--- config.mk ---
export PLATFORM = asap7
export DESIGN_NAME = ml_decision_tracker
export DESIGN_NICKNAME = d
export VERILOG_FILES = /design/src/rtl/ml_det_pkg.sv /design/src/rtl/ml_metric_sum.sv /design/src/rtl/ml_decision_tracker.sv
export SDC_FILE = /design/constraint.sdc
export NUM_CORES = 1
export LEC_CHECK = 0
export BUFFER_PORTS_ARGS = -buffer_cell BUFx2_ASAP7_75t_R
export CAP_MARGIN = 20
export CORE_MARGIN = 1
export CORE_UTILIZATION = 58
export CORNER = TC
export CTS_BUF_LIST = BUFx4_ASAP7_75t_R
export DETAILED_ROUTE_END_ITERATION = 12
export MAX_ROUTING_LAYER = M5
export PLACE_DENSITY = 0.9
export SLEW_MARGIN = 20
export SYNTH_ARGS = -nofsm -noshare
export SYNTH_HDL_FRONTEND = slang
export SYNTH_SLANG_ARGS = --single-unit
export TNS_END_PERCENT = 50
--- constraint.sdc ---
# times in ps, capacitances in fF
create_clock -name clk -period 1440 [get_ports clk]
set_input_delay 144 -clock clk [delete_from_list [all_inputs] [get_ports clk]]
set_output_delay 144 -clock clk [all_outputs]
set_load 5 [all_outputs]
--- src/rtl/ml_det_pkg.sv ---
// ml_det_pkg: shared definitions for the ML decision tracker.
//   - PAM-4 level constants and a helper that maps a level index (0..3) to its value.
//   - Level-index width and the packed best_sym layout {i1, q1, i2, q2}.
//   - FSM state encoding used by ml_decision_tracker.
package ml_det_pkg;

    localparam int LVL_W   = 3;
    localparam int NUM_LVL = 4;
    localparam int SYM_W   = 4 * LVL_W;

    localparam int signed PAM_LVL_0 = -3;
    localparam int signed PAM_LVL_1 = -1;
    localparam int signed PAM_LVL_2 = 1;
    localparam int signed PAM_LVL_3 = 3;

    typedef enum logic [1:0] {
        ACC   = 2'd0,
        DRAIN = 2'd1,
        OUT   = 2'd2
    } state_t;

    // Field order matches best_sym: idx_I1 in the MSBs, idx_Q2 in the LSBs.
    typedef struct packed {
        logic [LVL_W-1:0] i1;
        logic [LVL_W-1:0] q1;
        logic [LVL_W-1:0] i2;
        logic [LVL_W-1:0] q2;
    } sym_t;

    function automatic int signed pam_level(input logic [LVL_W-1:0] idx);
        case (idx)
            3'd0:    return PAM_LVL_0;
            3'd1:    return PAM_LVL_1;
            3'd2:    return PAM_LVL_2;
            default: return PAM_LVL_3;
        endcase
    endfunction

endpackage

--- src/rtl/ml_metric_sum.sv ---
// ml_metric_sum: four-input metric adder with an optional register stage.
// Configuration macro: ML_DECISION_TRACKER_PIPE_EN
//   undefined - sum, valid and tag pass through combinationally.
//   defined   - sum, valid and tag are registered (one cycle of latency).
// Ports:
//   clk, rst            clock / synchronous active-high reset (pipelined build only)
//   in_valid            operands present this cycle
//   d_i1..d_q2   [N]    non-negative distances, summed unsigned at N+2 bits
//   tag_in   [TAG_W]    side data travelling with the sum (candidate index, symbol)
//   out_valid, sum, tag_out   result presented to the compare stage
module ml_metric_sum #(
    parameter int N     = 32,
    parameter int Q     = 22,
    parameter int TAG_W = 16
) (
`ifdef ML_DECISION_TRACKER_PIPE_EN
    input  logic             clk,
    input  logic             rst,
`endif
    input  logic             in_valid,
    input  logic [N-1:0]     d_i1,
    input  logic [N-1:0]     d_q1,
    input  logic [N-1:0]     d_i2,
    input  logic [N-1:0]     d_q2,
    input  logic [TAG_W-1:0] tag_in,
    output logic             out_valid,
    output logic [N+1:0]     sum,
    output logic [TAG_W-1:0] tag_out
);

    if (Q < 0 || Q >= N) begin : g_bad_q
        $error("ml_metric_sum: Q must lie in 0..N-1");
    end

    logic [N+1:0] sum_c;

    // Two guard bits make four N-bit operands impossible to wrap.
    assign sum_c = {2'b00, d_i1} + {2'b00, d_q1} + {2'b00, d_i2} + {2'b00, d_q2};

`ifdef ML_DECISION_TRACKER_PIPE_EN
    always_ff @(posedge clk) begin
        if (rst) begin
            out_valid <= 1'b0;
            sum       <= '0;
            tag_out   <= '0;
        end else begin
            out_valid <= in_valid;
            if (in_valid) begin
                sum     <= sum_c;
                tag_out <= tag_in;
            end
        end
    end
`else
    assign out_valid = in_valid;
    assign sum       = sum_c;
    assign tag_out   = tag_in;
`endif

endmodule

--- src/rtl/ml_decision_tracker.sv ---
// ml_decision_tracker: picks the minimum-metric candidate of each NUM_CAND-candidate
// frame and presents it with a valid/ready handshake.
// Configuration macro: ML_DECISION_TRACKER_PIPE_EN (adds a register between the
// metric sum and the compare, plus one DRAIN cycle at the end of each frame).
// Ports:
//   clk, rst                      clock / synchronous active-high reset
//   in_valid, in_ready            candidate handshake (in_ready high only in ACC)
//   min_dI1..min_dQ2      [N]     per-dimension minimum squared distances
//   min_idx_dI1..min_idx_dQ2 [3]  PAM level indices of those distances
//   out_valid, out_ready          decision handshake (held until accepted)
//   best_cand [CW], best_metric [N+2], best_sym [12]   winning candidate
module ml_decision_tracker
    import ml_det_pkg::*;
#(
    parameter int N        = 32,
    parameter int Q        = 22,
    parameter int NUM_CAND = 16,
    parameter int CW       = $clog2(NUM_CAND)
) (
    input  logic             clk,
    input  logic             rst,
    input  logic             in_valid,
    output logic             in_ready,
    input  logic [N-1:0]     min_dI1,
    input  logic [N-1:0]     min_dQ1,
    input  logic [N-1:0]     min_dI2,
    input  logic [N-1:0]     min_dQ2,
    input  logic [LVL_W-1:0] min_idx_dI1,
    input  logic [LVL_W-1:0] min_idx_dQ1,
    input  logic [LVL_W-1:0] min_idx_dI2,
    input  logic [LVL_W-1:0] min_idx_dQ2,
    output logic             out_valid,
    input  logic             out_ready,
    output logic [CW-1:0]    best_cand,
    output logic [N+1:0]     best_metric,
    output logic [SYM_W-1:0] best_sym
);

    if (NUM_CAND < 2 || NUM_CAND > 256) begin : g_bad_num_cand
        $error("ml_decision_tracker: NUM_CAND must lie in 2..256");
    end

    localparam int            TAG_W = CW + SYM_W;
    localparam logic [CW-1:0] LAST  = CW'(NUM_CAND - 1);

    state_t           state, state_nxt;
    logic [CW-1:0]    cnt;
    logic             xfer;
    sym_t             sym_in;
    logic             cmp_valid;
    logic [N+1:0]     cmp_metric;
    logic [TAG_W-1:0] cmp_tag;
    logic [CW-1:0]    cmp_cand;
    sym_t             cmp_sym;
    logic             take;

    assign xfer   = in_valid && in_ready;
    assign sym_in = {min_idx_dI1, min_idx_dQ1, min_idx_dI2, min_idx_dQ2};

    // The candidate index travels with the sum, so the compare stage knows which
    // candidate opens the frame even when it lags the transfer by a cycle.
    ml_metric_sum #(
        .N     (N),
        .Q     (Q),
        .TAG_W (TAG_W)
    ) u_sum (
`ifdef ML_DECISION_TRACKER_PIPE_EN
        .clk       (clk),
        .rst       (rst),
`endif
        .in_valid  (xfer),
        .d_i1      (min_dI1),
        .d_q1      (min_dQ1),
        .d_i2      (min_dI2),
        .d_q2      (min_dQ2),
        .tag_in    ({cnt, sym_in}),
        .out_valid (cmp_valid),
        .sum       (cmp_metric),
        .tag_out   (cmp_tag)
    );

    assign {cmp_cand, cmp_sym} = cmp_tag;

    // Strict less-than keeps the earlier (lower-index) candidate on ties.
    assign take = cmp_valid && ((cmp_cand == '0) || (cmp_metric < best_metric));

    always_ff @(posedge clk) begin
        if (rst) begin
            state <= ACC;
        end else begin
            state <= state_nxt;
        end
    end

    always_comb begin
        state_nxt = state;
        in_ready  = 1'b0;
        out_valid = 1'b0;
        case (state)
            ACC: begin
                in_ready = 1'b1;
                if (xfer && (cnt == LAST)) begin
`ifdef ML_DECISION_TRACKER_PIPE_EN
                    state_nxt = DRAIN;
`else
                    state_nxt = OUT;
`endif
                end
            end
            DRAIN: begin
                state_nxt = OUT;
            end
            OUT: begin
                out_valid = 1'b1;
                if (out_ready) begin
                    state_nxt = ACC;
                end
            end
            default: begin
                state_nxt = ACC;
            end
        endcase
    end

    always_ff @(posedge clk) begin
        if (rst) begin
            cnt <= '0;
        end else if (xfer) begin
            cnt <= (cnt == LAST) ? '0 : cnt + CW'(1);
        end
    end

    always_ff @(posedge clk) begin
        if (rst) begin
            best_cand   <= '0;
            best_metric <= '0;
            best_sym    <= '0;
        end else if (take) begin
            best_cand   <= cmp_cand;
            best_metric <= cmp_metric;
            best_sym    <= cmp_sym;
        end
    end

endmodule

# Word level (Yosys, flattened, before mapping)

Index checks and enable logic that the tools add are counted.

Input port bits: 144
Register bits: 56

Magnitude comparators: 1
$add $sub $neg: 4
Eq/ne operators: 5
Reduce and logical (&&, ||, !) cells: 7
Muxes and demuxes: 6

Operators with widths:

| cell                                                | number |
|---|---|
| adder 34 x 32 -> 34 bit                             | 2 |
| < comparator 34 bit                                 | 1 |
| adder 32 x 32 -> 33 bit                             | 1 |
| one-hot mux 2 bit (3 select lines)                  | 1 |
| adder 4 x 1 -> 4 bit, second input constant         | 1 |
| equality test 4 bit, second input constant          | 1 |
| logical NOT 4 bit                                   | 1 |
| two-way mux 2 bit                                   | 2 |
| two-way mux 4 bit                                   | 1 |
| != test 2 bit, second input constant                | 2 |
| logical AND 1 bit                                   | 3 |
| equality test 2 x 1 -> 1 bit, second input constant | 1 |
| equality test 2 bit, second input constant          | 1 |
| logical NOT 2 bit                                   | 1 |
| two-way mux 1 bit                                   | 2 |
| AND reduction 2 bit                                 | 1 |
| logical OR 1 bit                                    | 1 |

# Longest topological paths before layout

Depth after elaboration: 6
Depth in mapped cells: 30
Mapped depth without buffers: 28

# Hierarchy

A second synthesis with hierarchy kept.

Cells, all modules: 890
Area total of the unflattened synthesis: 103.547 µm²

By module, submodules not included:

| module              | seq. area each (µm²) | area an instance (µm²) | cells each | instances |
|---|---|---|---|---|
| ml_decision_tracker | 16.038               | 53.509                 | 450        | 1 |
| ml_metric_sum       | 0.000                | 50.039                 | 440        | 1 |

# Worst setup path before layout

No wires, ideal clock.

Path kind: input port to flip-flop
Start: input port min_dQ1[0]
End: register best_metric[28]
Path slack: 318.1 ps
Path buffers: 2
Data required time: 1,419.7 ps
Cell stages on the path: 29
Data arrival time: 1,101.6 ps
Cells stage by stage: OA211x2 -> OA211x2 -> OA211x2 -> OA21x2 -> OR4x1 -> AO221x1 -> OA211x2 -> OA211x2 -> OR3x1 -> AO211x2 -> OA211x2 -> MAJx2 -> MAJx2 -> XOR2x2 -> FAx1 -> BUFx2 -> XOR2x2 -> AND4x1 -> INVx1 -> OR3x1 -> OA21x2 -> OA21x2 -> MAJx2 -> OR2x2 -> OR4x1 -> AO221x2 -> NAND2x2 -> BUFx2 -> OA211x2

Cells in the longest elaborated chain, start to end: 6

RTL lines:

| item                                      | RTL line                   | RTL |
|---|---|---|
| start: declaration                        | ml_decision_tracker.sv:25  | `input logic [N-1:0] min_dQ1,` |
| adder 32 x 32 -> 33 bit (*)               | ml_metric_sum.sv:38        | `assign sum_c = {2'b00, d_i1} + {2'b00, d_q1} + {2'b00, d_i2} + {2'b00, d_q2};` |
| adder 34 x 32 -> 34 bit (*) (2 in series) | ml_metric_sum.sv:38        |  |
| < comparator 34 bit                       | ml_decision_tracker.sv:85  | `assign take = cmp_valid && ((cmp_cand == '0) \|\| (cmp_metric < best_metric));` |
| logical OR 1 bit                          | ml_decision_tracker.sv:85  |  |
| logical AND 1 bit                         | ml_decision_tracker.sv:85  |  |
| end signal: assignment                    | ml_decision_tracker.sv:140 | `best_metric <= cmp_metric;` |
| end: declaration                          | ml_decision_tracker.sv:35  | `output logic [N+1:0] best_metric,` |

Every way passes the cells marked *; elsewhere a longest branch is shown, timed or not.
A chain may end at the register's enable or synchronous reset.

# Worst setup path in the final report

Start: input port min_dQ1[0]
End: register best_sym[6]

Cells in the longest elaborated chain, start to end: 6

RTL lines:

| item                                  | RTL line                   | RTL |
|---|---|---|
| adder 32 x 32 -> 33 bit               | ml_metric_sum.sv:38        |  |
| adder 34 x 32 -> 34 bit (2 in series) | ml_metric_sum.sv:38        |  |
| < comparator 34 bit                   | ml_decision_tracker.sv:85  |  |
| logical OR 1 bit                      | ml_decision_tracker.sv:85  |  |
| logical AND 1 bit                     | ml_decision_tracker.sv:85  |  |
| end signal: assignment                | ml_decision_tracker.sv:141 | `best_sym <= cmp_sym;` |
| end: declaration                      | ml_decision_tracker.sv:36  | `output logic [SYM_W-1:0] best_sym` |

Every way passes these cells.

==> metrics.yaml <==
run_status:
  status: "finished, final reports clean"
global_routing:
  grt_max_degree: 52
  grt_pass1_wl_um: 4300
  grt_pass1_vias: 9448
  grt_use_total: 0.147
  gr-total-overflow: 0
finish:
  stdcell_area_um2: 139
  drive_gt1_frac: 0.552
  diodes: 0
  final_cells: 1296
  area_growth_pct: 12.5
  nets: 1367
  multi_input_area_um2: 101
  fill_cells: 1106
  ff_latch_area_um2: 16.0
setup_path:
  worstPathArrival_ps: 1286
  cp_max_fo: 46
  end_kind: "flop"
  startpoint_type: "input port"
  r2r_slack_ps: 889
  r2r_start: "best_metric[1]"
  rr_worst_depth: 13
  worstSetupPathType: "input port to flop"
  critPathRequiredTime_ps: 1487
  r2r-end: "best_sym[6]"
clock_network:
  cts_tree: "built"
  cts_setup_buffers: 0
  cts_max_level: 2
  clkSlewWorstSetupHoldPaths_ps: 31
  clock_latency_ps: 61
  clk_path_buf_depth: 2
  cts.sinks: 55
  cts_resized: 0
  cts_buffers: 5
  clock-root-buffer: "BUFx4"
  ctsHoldBuffers: 0
die:
  die_area_um2: 276
  dieWidth_um: 16.6
  die_y_um: 16.6
  io_pins: 196
  core_um2: 209
  start_util: 0.594
  std_cell_rows: 53
sta:
  setup_violations: 0
  skew_ps: 4.11
  relSlewSlack: 0.381
  rsz0062_at_grt: "false"
  drv_slew: 0
  fmax_ghz: 0.807
  finalSetupTns_ps: 0
  min_period_ps: 1239
  finalHoldViolations: 0
  final.period_utilization: 0.860
  worstMarginPinSlew_ps: 198
synth:
  synth_ff_type: "DFFHQNx1"
  ys_types: 42
  syn_area_um2: 124
  ys_seq_elements: 55
  avgSynthCellArea_um2: 0.122
  synth_fp_nets: 1190
  ys_seq_area_frac: 0.129
  synth_cells: 1012
  yosysWarnings: 1
  async_flop_share: 0
place:
  placed_cells: 1288
  gp_congestion: 0.630
  port_buffers: 195
  hpwl_um: 2260
  post_dp_cell_area_um2: 139
route:
  drc: 0
  drt_pass1_iterations: 4
  drtAntennaViolNets: 0
  route.m4.wl_um: 244
  drt_iter0_drc: 155
  dr_total_vias: 10053
  drt-m2-wl_um: 999
  via_per_inst: 7.76
  wire_per_inst_um: 2.04
  routed_wl_um: 2650
  wl_m3_um: 1300
worst_hold_path:
  whs_path_depth: 2
  hold_end: "best_sym[1]"
  min_from: "best_sym[1]"
  min_path_type: "flop to flop"
pwr:
  power_density_nw_per_um2: 4150
  p_leak_uw: 0.108
  ir_drop_uv: 1340
flow_run:
  drv_cap: 0
[area by class of cell]
cell class	count	share of cell area
multi-input cells	828	0.722
flip-flops and latches	55	0.115
repair buffers	198	0.104
inverters	101	0.0317
well taps	106	0.0222
clock buffers	5	0.00366
clock inverters	3	0.00167
[how the worst max path moves through the flow]
| stage | from | to | depth (start not counted) | slack [ps] |
|---|---|---|---|---|
| 5_1_grt | min_dQ1[0] | best_sym[3] | 28 | 176 |
| 2_1_floorplan | min_dQ1[0] | best_metric[28] | 29 | 318 |
| 4_1_cts | min_dQ1[0] | best_metric[20] | 28 | 215 |
| 6_report | min_dQ1[0] | best_sym[6] | 28 | 201 |
| 3_3_place_gp | min_dQ1[0] | best_metric[0] | 28 | 160 |
| 3_5_place_dp | min_dQ1[0] | best_metric[11] | 28 | 147 |
[per-layer routing]
| metal | GRT usage | vias to the layer above | part of all wire |
|---|---|---|---|
| M7 | - | - | 0 |
| M2 | 0.266 | 5399 | 0.38 |
| M3 | 0.232 | 642 | 0.49 |
| M6 | - | 0 | 0 |
| M4 | 0.0205 | 119 | 0.092 |
| M1 | - | 3893 | - |
| M5 | 0.0285 | 0 | 0.040 |
[through the flow]
stage                     utilization  worst slack [ps]  power, µW  hold slack (ps)
after CTS                       0.668               215        576             75.3
after detailed placement        0.664               147        555             75.5
after floorplan                     -               318        500             72.3
final                           0.668               201        579             75.1
after global placement          0.664               160        549             74.6
after global routing            0.668               176        599             76.8
[cell usage in the layout, fill, tap and decap left out, types with 4 or more instances in the layout]
master and n:
AO22x1 12, AND3x1 31, AO31x2 8, BUFx2 195, OR2x2 49, AO211x2 9, OR4x1 6, NAND3x1 7
AO32x1 9, OA21x2 39, OA211x2 62, BUFx4 5, XOR2x2 83, DFFHQNx1 55, NAND2x1 40, XNOR2x2 51
AND5x1 4, MAJx2 69, OR3x1 26, AND2x2 63, OAI21x1 26, AO221x1 12, AND4x1 26, AO21x1 96
NOR2x1 19, FAx1 34, INVx1 101, OA22x2 9, AOI21x1 9, AOI211x1 7
[Yosys cell counts (19+ instances only)]
master,count,share of area
BUFx2,20,0.012
OA21x2,39,0.032
OAI21x1,26,0.024
AO21x1,96,0.068
AND4x1,26,0.021
DFFHQNx1,55,0.13
NAND2x1,40,0.028
XNOR2x2,51,0.066
AND2x2,63,0.044
OR3x1,26,0.018
OA211x2,62,0.058
INVx1,101,0.036
AND3x1,31,0.022
FAx1,34,0.056
MAJx2,69,0.073
XOR2x2,83,0.11
NOR2x1,19,0.013
OR2x2,49,0.035
[registers in the layout (all words and copies together), names as in the netlist]
signal and flops:
cnt 4, state 1, best_metric 34, best_sym 12, best_cand 4
[report_power, final]
part	switching [µW]	total, µW	internal, µW
sequential	11.3	82.2	70.9
combinational	240	474	234
clock	15.2	22.4	7.23
[cells by family after synthesis]
family	after synthesis	share of synthesized area
DFF	55	0.129
buffers and inverters	129	0.0587
xor gates and xnor gates	136	0.176
and+or+nand+nor	275	0.204
AOI/OAI and AO/OA	314	0.302
adders and majority gates	103	0.129
[worst max-delay path, stage by stage]
cell and delay, ps:
BUFx2 18, OA211x2 39, OA211x2 36, OA211x2 33, OA21x2 27, OR4x1 42
AO221x1 29, OA211x2 40, OA211x2 37, OR3x1 40, AO211x2 27, OA211x2 38
MAJx2 30, MAJx2 28, XOR2x2 35, FAx1 145, XOR2x2 63, AND4x1 51
INVx1 18, OR3x1 31, OA21x2 30, OA21x2 27, MAJx2 27, OR2x2 24
OR4x1 37, AO221x2 42, NAND2x2 73, OA211x2 53
No activity file was read; power rests on OpenSTA's default activity.
